<file path="config.mk">
export PLATFORM = ihp-sg13g2
export DESIGN_NAME = wave_synth_dds
export DESIGN_NICKNAME = d
export VERILOG_FILES = /design/src/rtl/wave_synth_pkg.sv /design/src/rtl/wave_synth_pwm.sv /design/src/rtl/wave_synth_dds.sv
export SDC_FILE = /design/constraint.sdc
export NUM_CORES = 1
export LEC_CHECK = 0
export ABC_AREA = 1
export ABC_CLOCK_PERIOD_IN_PS = 6700
export BUFFER_PORTS_ARGS = -buffer_cell sg13g2_buf_2
export CELL_PAD_IN_SITES_DETAIL_PLACEMENT = 0
export CELL_PAD_IN_SITES_GLOBAL_PLACEMENT = 1
export CORE_MARGIN = 24
export CORE_UTILIZATION = 45
export DETAILED_ROUTE_END_ITERATION = 10
export PLACE_DENSITY = 0.89
export SLEW_MARGIN = 10
export SYNTH_ARGS = -nofsm -noshare
export SYNTH_HDL_FRONTEND = slang
export SYNTH_SLANG_ARGS = --single-unit
</file>
<file path="constraint.sdc">
create_clock -name clk -period 6.7 [get_ports clk]
set_input_delay 1.005 -clock clk [delete_from_list [all_inputs] [get_ports clk]]
set_output_delay 1.005 -clock clk [all_outputs]
set_load 0.02 [all_outputs]
</file>
<file path="src/rtl/wave_synth_pkg.sv">
// Shared definitions for the DDS waveform synthesiser: waveform mode codes,
// sequencer state codes and a constant-evaluable ceil(log2()) helper.
// No logic; no latency; no backpressure.
package wave_synth_pkg;

  typedef enum logic [1:0] {
    MODE_SINE   = 2'd0,
    MODE_SQUARE = 2'd1,
    MODE_SAW    = 2'd2,
    MODE_TRI    = 2'd3
  } mode_t;

  typedef enum logic [1:0] {
    ST_IDLE  = 2'd0,
    ST_LOOK  = 2'd1,
    ST_SCALE = 2'd2,
    ST_OUT   = 2'd3
  } state_t;

  // ceil(log2(value)); returns 0 for value <= 1
  function automatic int clog2(input int value);
    int r;
    r = 0;
    while ((1 << r) < value) r = r + 1;
    return r;
  endfunction

endpackage

</file>
<file path="src/rtl/wave_synth_pwm.sv">
// PWM generator: free-running W-bit counter, output high while counter < duty.
// Latency: pwm_out registered, follows duty one clk later; period 2^W clk.
// Backpressure: none, free-running; only built when WSYNTH_PWM_EN is defined.
`ifdef WSYNTH_PWM_EN
module wave_synth_pwm #(
  parameter int W = 8
) (
  input  logic         clk,
  input  logic         rst,
  input  logic [W-1:0] duty,
  output logic         pwm_out
);

  logic [W-1:0] cnt;

  // Free-running ramp and registered compare; duty 0 never goes high,
  // all-ones duty is high for all but one count.
  always_ff @(posedge clk or negedge rst) begin
    if (!rst) begin
      cnt     <= '0;
      pwm_out <= 1'b0;
    end else begin
      cnt     <= cnt + 1'b1;
      pwm_out <= (cnt < duty);
    end
  end

endmodule
`endif

</file>
<file path="src/rtl/wave_synth_dds.sv">
// Multi-channel DDS synthesiser: phase accumulators, per-channel mode/amp, time-multiplexed mix.
// Latency: sample_valid pulses 2*CH+2 clk after the tick cycle; uses post-tick phases.
// Backpressure: cfg_ready drops during tick and the whole sequence; WSYNTH_PWM_EN adds PWM output.
module wave_synth_dds
  import wave_synth_pkg::*;
#(
  parameter int CH      = 2,
  parameter int PHASE_W = 24,
  parameter int OUT_W   = 8,
  parameter int LUT_AW  = 8,
  parameter int SR_DIV  = 976,
  localparam int CW     = (CH > 1) ? clog2(CH) : 1
) (
  input  logic               clk,
  input  logic               rst,
  input  logic [CH-1:0]      en,
  input  logic               cfg_valid,
  output logic               cfg_ready,
  input  logic [CW-1:0]      cfg_ch,
  input  logic [PHASE_W-1:0] cfg_tuning,
  input  logic [1:0]         cfg_mode,
  input  logic [OUT_W-1:0]   cfg_amp,
  output logic [LUT_AW-1:0]  lut_addr,
  input  logic [OUT_W-1:0]   lut_data,
  output logic [OUT_W-1:0]   sample_out,
  output logic               sample_valid,
  output logic               pwm_out
);

  localparam int SH    = clog2(CH);
  localparam int ACC_W = OUT_W + SH;
  localparam int TW    = (SR_DIV > 1) ? clog2(SR_DIV) : 1;

  // per-channel state
  logic [PHASE_W-1:0] phase  [CH];
  logic [PHASE_W-1:0] tuning [CH];
  mode_t              mode   [CH];
  logic [OUT_W-1:0]   amp    [CH];

  // sequencer state
  state_t             state;
  logic [CW-1:0]      ch_idx;
  logic [OUT_W-1:0]   raw;
  logic [ACC_W-1:0]   acc;
  logic [TW-1:0]      tick_cnt;

  logic               tick;
  logic               cfg_fire;
  logic               cfg_hit;
  logic [OUT_W-1:0]   p;
  logic [OUT_W-1:0]   raw_next;
  logic [OUT_W:0]     amp_p1;
  logic [2*OUT_W:0]   prod;
  logic [ACC_W-1:0]   scaled;

  assign tick     = (tick_cnt == TW'(SR_DIV - 1));
  assign cfg_ready = (state == ST_IDLE) && !tick && rst;
  assign cfg_fire = cfg_valid && cfg_ready;
  // out-of-range channel numbers are acknowledged but change nothing
  assign cfg_hit  = ({1'b0, cfg_ch} < (CW + 1)'(CH));

  // the channel currently being sequenced drives the table address
  assign lut_addr = phase[ch_idx][PHASE_W-1 -: LUT_AW];
  assign p        = phase[ch_idx][PHASE_W-1 -: OUT_W];

  // amp+1 makes all-ones amplitude an exact unity gain after >> OUT_W
  assign amp_p1 = {1'b0, amp[ch_idx]} + (OUT_W + 1)'(1);
  assign prod   = {{(OUT_W + 1){1'b0}}, raw} * {{OUT_W{1'b0}}, amp_p1};
  assign scaled = en[ch_idx] ? ACC_W'(prod >> OUT_W) : '0;

  // Waveform shaping of the selected channel's phase
  always_comb begin
    raw_next = '0;
    case (mode[ch_idx])
      MODE_SINE:   raw_next = lut_data;
      MODE_SQUARE: raw_next = p[OUT_W-1] ? '1 : '0;
      MODE_SAW:    raw_next = p;
      MODE_TRI:    raw_next = p[OUT_W-1] ? ~{p[OUT_W-2:0], 1'b0} : {p[OUT_W-2:0], 1'b0};
      default:     raw_next = '0;
    endcase
  end

  // Sample-rate divider: tick on the last count of each period
  always_ff @(posedge clk or negedge rst) begin
    if (!rst) begin
      tick_cnt <= '0;
    end else if (tick) begin
      tick_cnt <= '0;
    end else begin
      tick_cnt <= tick_cnt + 1'b1;
    end
  end

  // Phase accumulation on tick; config writes only in idle non-tick cycles, so they never collide
  always_ff @(posedge clk or negedge rst) begin
    if (!rst) begin
      for (int i = 0; i < CH; i++) begin
        phase[i]  <= '0;
        tuning[i] <= '0;
        mode[i]   <= MODE_SINE;
        amp[i]    <= '1;
      end
    end else if (tick) begin
      for (int i = 0; i < CH; i++) begin
        if (en[i]) phase[i] <= phase[i] + tuning[i];
      end
    end else if (cfg_fire && cfg_hit) begin
      phase[cfg_ch]  <= '0;
      tuning[cfg_ch] <= cfg_tuning;
      mode[cfg_ch]   <= mode_t'(cfg_mode);
      amp[cfg_ch]    <= cfg_amp;
    end
  end

  // Lookup/scale/mix sequencer with registered sample outputs
  always_ff @(posedge clk or negedge rst) begin
    if (!rst) begin
      state        <= ST_IDLE;
      ch_idx       <= '0;
      raw          <= '0;
      acc          <= '0;
      sample_out   <= '0;
      sample_valid <= 1'b0;
    end else begin
      sample_valid <= 1'b0;
      case (state)
        ST_IDLE: begin
          if (tick) begin
            state  <= ST_LOOK;
            ch_idx <= '0;
            acc    <= '0;
          end
        end
        ST_LOOK: begin
          raw   <= raw_next;
          state <= ST_SCALE;
        end
        ST_SCALE: begin
          acc <= acc + scaled;
          if (ch_idx == CW'(CH - 1)) begin
            state <= ST_OUT;
          end else begin
            ch_idx <= ch_idx + 1'b1;
            state  <= ST_LOOK;
          end
        end
        ST_OUT: begin
          sample_out   <= OUT_W'(acc >> SH);
          sample_valid <= 1'b1;
          state        <= ST_IDLE;
        end
        default: state <= ST_IDLE;
      endcase
    end
  end

`ifdef WSYNTH_PWM_EN
  wave_synth_pwm #(
    .W(OUT_W)
  ) u_pwm (
    .clk     (clk),
    .rst     (rst),
    .duty    (sample_out),
    .pwm_out (pwm_out)
  );
`else
  assign pwm_out = 1'b0;
`endif

endmodule

</file>
==> flow_summary.toml, run 1 <==
[global_route]
grt_overflow = 0
grt.total_usage_pct = 8.05
grt_max_degree = 17
grt_first_pass_wirelength_um = 63900
antenna_found_initial = 0
grt_pass1_vias = 10300

[critical_path]
r2r_setup_slack_ns = 2.61
cp_max_fo = 8
r2r_end = "acc[8]$_DFFE_PN0P_"
max_stage_delay_ns = 0.38
critPathMostFrequentCell = "nand2_2"
critPathRequiredTime_ns = 6.96
crit_path_end = "acc[8]$_DFFE_PN0P_"
worstSetupEndpointType = "flip-flop"
cp-startpoint = "ch_idx$_DFFE_PN0P_"
cp.arrival_ns = 4.35
r2r_cells = 35
worstSetupPathType = "flip-flop to flip-flop"
start_kind = "flip-flop"
cp_slowest_cell = "nand3_1"
r2r_start = "ch_idx$_DFFE_PN0P_"

[synthesis]
ys.warnings.count = 1
synthFlopType = "dfrbpq_1"
synth_fp_nets = 1659
synth_top_area_share_pct = 38.3
ys_types = 36
ys_seq_area_share_pct = 38.3
synth_common_cells = "375 x nand2_1, 213 x inv_1, 177 x o21ai_1"
syn-mean-instance-area_um2 = 12.3
ys_ff_latch = 155
synth_most_common_cell = "nand2_1"
synth_top_area_cell = "dfrbpq_1"
synth.area.top_cells = "dfrbpq_1 38%, nand2_1 14%, o21ai_1 8.1%"
synthCells = 1611
syn_area_mm2 = 0.0198

[detailed_routing]
drt_iter0_drc = 510
finalWirelength_um = 39600
dr.pass1.iters = 5
vias = 10500
viasPerCell = 6.02
routedWlPerCell_um = 22.6
ant_nets = 0
drc = 0

[floorplanning]
coreArea_mm2 = 0.0428
die_w_um = 258
io_pins = 67
die_height_um = 258
rows = 54
taps = 0
die-area_mm2 = 0.0665
initial_core_util_pct = 46.3

[placement]
dp_cells = 1699
place.gp.congestion = 0.489
dpl_cell_area_mm2 = 0.0205
hpwl_um = 31800
portBuffers = 65

[clock_tree]
cts_tree = "built"
clk_pin_slew_ns = 0.03
cts_resized = 0
cts_root_buffer = "buf_8"
clk_latency_ns = 0.38
cts_hold_buf = 0
post-cts-setup-buffers = 0
ctsHtreeMaxLevel = 5
cts_max_path_buffers = 3
cts_made_buffers = 49
cts_sinks = 155

[sta]
slew_headroom_pct = 82.5
clock_skew_ns = 0.0150
tightest_slew_ns = 0.438
holdWs_ns = 0.272
tns_ns = 0
post-route-min-period_ns = 4.09
grt_setup_unrepaired = "no"
hold_viol_final = 0
setup_viol = 0
maxSlewViolCount = 0
max_freq_mhz = 245
period_share_pct = 61.0
fanout_violations = 1

[layout]
fin_cells = 1753
syn_to_final_growth_pct = 11.2
fin_nets = 1798
antenna_cells = 0
drive_gt1_share_pct = 11.5
fin_area_mm2 = 0.0221

[status]
violations = "fanout limit"
status = "complete, but fails checks"

[power]
ir_drop_mv = 4.22
p_leak_nw = 1420
powerDensity_mw_per_mm2 = 178
p_total_mw = 3.94

[min_path]
hold_class = "flip-flop to flip-flop"

[job]
cap_violations = 0
-- where the power goes --
part | internal (mW) | total [mW] | switching, mW
sequential | 1.32 | 1.35 | 0.0324
clock | 0.710 | 1.03 | 0.317
combinational | 0.602 | 1.56 | 0.957
-- worst max-delay path: cells and delay by family, from the launching register on --
family	cells	cell delay, ns
compound gates	4	0.81
buf+inv	3	0.14
flops	1	0.27
simple gates	28	2.76
-- per-stage QoR --
stage          worst slack (ns)  util [%]
3_3_place_gp               2.87      47.9
6_report                   2.61      51.5
2_1_floorplan              3.56         -
5_1_grt                    2.12      51.5
3_5_place_dp               2.63      47.9
4_1_cts                    2.62      51.5
-- worst min-delay path by stage --
stage / start / to / slack (ns) / depth (start not counted)
finish: tick_cnt[0]$_DFF_PN0_ / tick_cnt[0]$_DFF_PN0_ / 0.27 / 1
detailed placement: tick_cnt[1]$_DFF_PN0_ / tick_cnt[1]$_DFF_PN0_ / 0.27 / 1
global placement: tick_cnt[0]$_DFF_PN0_ / tick_cnt[0]$_DFF_PN0_ / 0.26 / 1
floorplan: tick_cnt[0]$_DFF_PN0_ / tick_cnt[0]$_DFF_PN0_ / 0.25 / 1
global route: tick_cnt[0]$_DFF_PN0_ / tick_cnt[0]$_DFF_PN0_ / 0.29 / 1
CTS: tick_cnt[1]$_DFF_PN0_ / tick_cnt[1]$_DFF_PN0_ / 0.28 / 1
-- area by class of cell --
cell class / instances / area [um^2]
clock inverters: 5 / 27.2
fillers: 2515 / 20800
clock buffers: 49 / 1500
multi-input cells: 1189 / 10600
inverters: 222 / 1240
tie cells: 1 / 7.26
repair buffers: 132 / 1080
flip-flops and latches: 155 / 7590
-- layer usage --
layer   up-vias  global-route usage [%]  routed length, um
Metal1     5546                       -                  -
Metal2     4721                    21.8              22600
Metal3      278                    11.1              14900
Metal4        0                   0.530               2180
Metal5        -                       0                  0
-- cell families after synthesis --
group                  share of synthesized area, %
AO/OA/AOI/OAI                                  14.0
XOR/XNOR                                       4.46
buffers and inverters                          8.15
flip-flops                                     38.3
other                                        0.0366
AND/OR/NAND/NOR                                35.1
-- placed cells by master (no fill, tap or decap), drive strengths merged --
master / count
a21o: 19
a21oi: 73
a221oi: 6
a22oi: 14
and2: 9
and3: 2
buf: 181
dfrbpq: 155
inv: 227
nand2: 428
nand2b: 77
nand3: 141
nand3b: 7
nand4: 7
nor2: 116
nor2b: 32
nor3: 15
nor4: 3
o21ai: 177
or2: 2
tielo: 1
xnor2: 35
xor2: 26
-- registers in the layout (all words and copies together) (netlist names) --
register,count
phase,48
tuning,48
amp,16
tick_cnt,10
acc,9
raw,8
sample_out,8
mode,4
state,2
ch_idx,1
sample_valid,1
Note: power is estimated with default switching activity, not from simulation.
==> run 2: changes to the inputs <==
--- a/config.mk
+++ b/config.mk
@@ -5,15 +5,15 @@
 export SDC_FILE = /design/constraint.sdc
 export NUM_CORES = 1
 export LEC_CHECK = 0
-export ABC_AREA = 1
-export ABC_CLOCK_PERIOD_IN_PS = 6700
+export ABC_AREA = 0
+export ABC_CLOCK_PERIOD_IN_PS = 4000
 export BUFFER_PORTS_ARGS = -buffer_cell sg13g2_buf_2
 export CELL_PAD_IN_SITES_DETAIL_PLACEMENT = 0
 export CELL_PAD_IN_SITES_GLOBAL_PLACEMENT = 1
 export CORE_MARGIN = 24
 export CORE_UTILIZATION = 45
 export DETAILED_ROUTE_END_ITERATION = 10
-export PLACE_DENSITY = 0.89
+export PLACE_DENSITY = 0.87
 export SLEW_MARGIN = 10
 export SYNTH_ARGS = -nofsm -noshare
 export SYNTH_HDL_FRONTEND = slang
==> constraint.sdc (replaced) <==
create_clock -name clk -period 4 [get_ports clk]
set_input_delay 0.6 -clock clk [delete_from_list [all_inputs] [get_ports clk]]
set_output_delay 0.6 -clock clk [all_outputs]
set_load 0.02 [all_outputs]
==> run 2 against run 1 <==
- the run ends with fanout limit, setup timing unresolved
- critical path type unchanged
- synthesized area rose by 22%
- register-to-register slack got worse by 2.7 ns
- highest routed layer is now Metal5
- global-route usage rose by 0.29 points
- via count increased by 23%
==> flow_summary.toml, run 2 <==
[detailed_routing]
drc = 0
ant_nets = 0
vias = 12900
routedWlPerCell_um = 25.4
viasPerCell = 6.49
dr.pass1.iters = 5
drt_iter0_drc = 889
finalWirelength_um = 50600

[sta]
hold_viol_final = 0
slew_headroom_pct = 83.8
grt_setup_unrepaired = "yes"
worst_slack_ns = -0.0744
fanout_violations = 1
holdWs_ns = 0.284
tightest_slew_ns = 0.406
clock_skew_ns = 0.0127
post-route-min-period_ns = 4.07
max_freq_mhz = 245
maxSlewViolCount = 0
period_share_pct = 102
setup_viol = 2

[status]
violations = "fanout limit, setup timing"
status = "complete, but fails checks"

[critical_path]
worstSetupPathType = "flip-flop to flip-flop"
critPathRequiredTime_ns = 4.26
start_kind = "flip-flop"
cp_max_fo = 6
cp_slowest_cell = "dfrbpq_2"
cp.arrival_ns = 4.33
worstSetupEndpointType = "flip-flop"
max_stage_delay_ns = 0.25

[synthesis]
synth_top_area_cell = "dfrbpq_1"
ys_types = 37
ys_ff_latch = 155
synth_compound_area_share_pct = 19.4
synth_common_cells = "204 x nand2_1, 200 x o21ai_1, 182 x buf_1"
synthFlopType = "dfrbpq_1"
synthCells = 1833
ys.warnings.count = 1
synth_comb_area_leader = "simple AND/OR/NAND/NOR gates"
synth.area.top_cells = "dfrbpq_1 31%, o21ai_1 7.5%, nand2_1 6.1%"
synthMuxAreaShare_pct = 5.63
yosys.area_share.simple_pct = 25.8
synth_fp_nets = 1881
synth_most_common_cell = "nand2_1"
synthXorXnorAreaFrac_pct = 7.39
synth_top_area_share_pct = 31.4
ys_seq_area_share_pct = 31.4
syn-mean-instance-area_um2 = 13.2
syn_area_mm2 = 0.0242

[clock_tree]
ctsHtreeMaxLevel = 5
clk_pin_slew_ns = 0.03
cts_max_path_buffers = 3
clk_latency_ns = 0.38
cts_sinks = 155
cts_tree = "built"
cts_made_buffers = 49
cts_root_buffer = "buf_8"

[global_route]
grt.total_usage_pct = 8.34
grt_first_pass_wirelength_um = 79600
grt_pass1_vias = 12600
grt_max_degree = 17
grt_overflow = 0
antenna_found_initial = 0

[placement]
portBuffers = 65
place.gp.congestion = 0.497
hpwl_um = 38900

[layout]
final_common_cell = "buf_1"
final_cell_mix = "233 x buf_1, 200 x o21ai_1, 199 x nand2_1"
fin_nets = 2038
drive_gt1_share_pct = 11.3
antenna_cells = 0
syn_to_final_growth_pct = 10.0
fillers = 3084
reg_top3 = "phase: 48 flops, tuning: 48 flops, amp: 16 flops"

[floorplanning]
io_pins = 67
rows = 60
die_height_um = 280
coreArea_mm2 = 0.0525
die_w_um = 280
die-area_mm2 = 0.0783
initial_core_util_pct = 46.1
taps = 0

[power]
p_total_mw = 5.38
p_leak_nw = 1760
ir_drop_mv = 4.63
powerDensity_mw_per_mm2 = 202

[min_path]
hold_class = "flip-flop to flip-flop"

[job]
cap_violations = 0
[run 2: cell types whose count changed after synthesis, moves of 41 or more]
| cell | previous run | this run |
|---|---|---|
| nand2_1 | 375 | 204 |
| buf_1 | 35 | 182 |
| inv_1 | 213 | 69 |
| nand3_1 | 141 | 65 |
| mux2_1 | 0 | 75 |
| xnor2_1 | 35 | 90 |
| a21o_1 | 19 | 70 |
| nand2_2 | 53 | 2 |
| nor3_1 | 12 | 55 |
| and2_1 | 9 | 51 |
| a21oi_1 | 68 | 109 |
[run 2: worst max-delay path, delay by kind of cell, from the launching register on]
family / cells / cell delay (ns)
simple gates: 10 / 1.28
compound gates: 10 / 1.23
mux: 2 / 0.26
xor+xnor: 2 / 0.30
flops: 1 / 0.25
buf+inv: 6 / 0.64
[run 2: cell type report]
type	count	area [um^2]	area share [%]
multi-input cells	1365	14200	53.5
repair buffers	349	2850	10.7
inverters	69	377	1.42
clock inverters	5	27.2	0.102
tie cells	1	7.26	0.0273
clock buffers	49	1500	5.66
flip-flops and latches	155	7600	28.6
[run 2: timing repair]
item / in CTS / in global routing
pin swaps: 42 / 29
setup buffers: 37 / 32
resized for setup: 41 / 30
hold buffers: 0 / 0
endpoints found under the setup margin: 4 / 6
[run 2: per-stage QoR]
step	worst slack, ns	cells	util (%)	area, um^2	setup TNS (ns)
2_1_floorplan	0.190	1833	-	24200	0
5_1_grt	-0.438	1993	50.7	26600	-1.30
3_3_place_gp	-0.147	1871	46.2	24200	-0.256
3_5_place_dp	-0.292	1871	46.2	24200	-0.648
4_1_cts	0.000401	1962	50.0	26200	0
6_report	-0.0744	1993	50.7	26600	-0.145
[run 2: worst paths after layout]
check	slack, ns	cells after the start	to	start
max	-0.07	30	acc[7]$_DFFE_PN0P_	ch_idx$_DFFE_PN0P_
min in group asynchronous	0.47	1	sample_valid$_DFF_PN0_	rst
max in group asynchronous	2.01	7	tuning[13]$_DFFE_PN0P_	rst
min reg2reg	0.28	1	tick_cnt[3]$_DFF_PN0_	tick_cnt[3]$_DFF_PN0_
max reg2reg	-0.07	30	acc[7]$_DFFE_PN0P_	ch_idx$_DFFE_PN0P_
min	0.28	1	tick_cnt[3]$_DFF_PN0_	tick_cnt[3]$_DFF_PN0_
[run 2: cell families (layout without fill, tap and decap cells)]
family	count (synthesis)	after routing
AO/OA/AOI/OAI	458	458
buffers and inverters	312	472
multiplexers	75	75
AND/OR/NAND/NOR	709	709
other	1	1
flip-flops	155	155
XOR/XNOR	123	123
[run 2: where the power goes]
group | total, mW | switching, mW | internal (mW)
Combinational | 1.31 | 0.735 | 0.576
Sequential | 2.32 | 0.0907 | 2.23
Clock | 1.75 | 0.558 | 1.19
[run 2: layer usage]
metal / vias up / part of all wire, % / global-route usage (%) / routed length (um)
Metal1: 6637 / - / - / -
Metal2: 5902 / 51 / 20.5 / 25700
Metal3: 398 / 45 / 13.5 / 22700
Metal4: 5 / 4.3 / 0.0772 / 2190
Metal5: - / 0.014 / 0 / 7
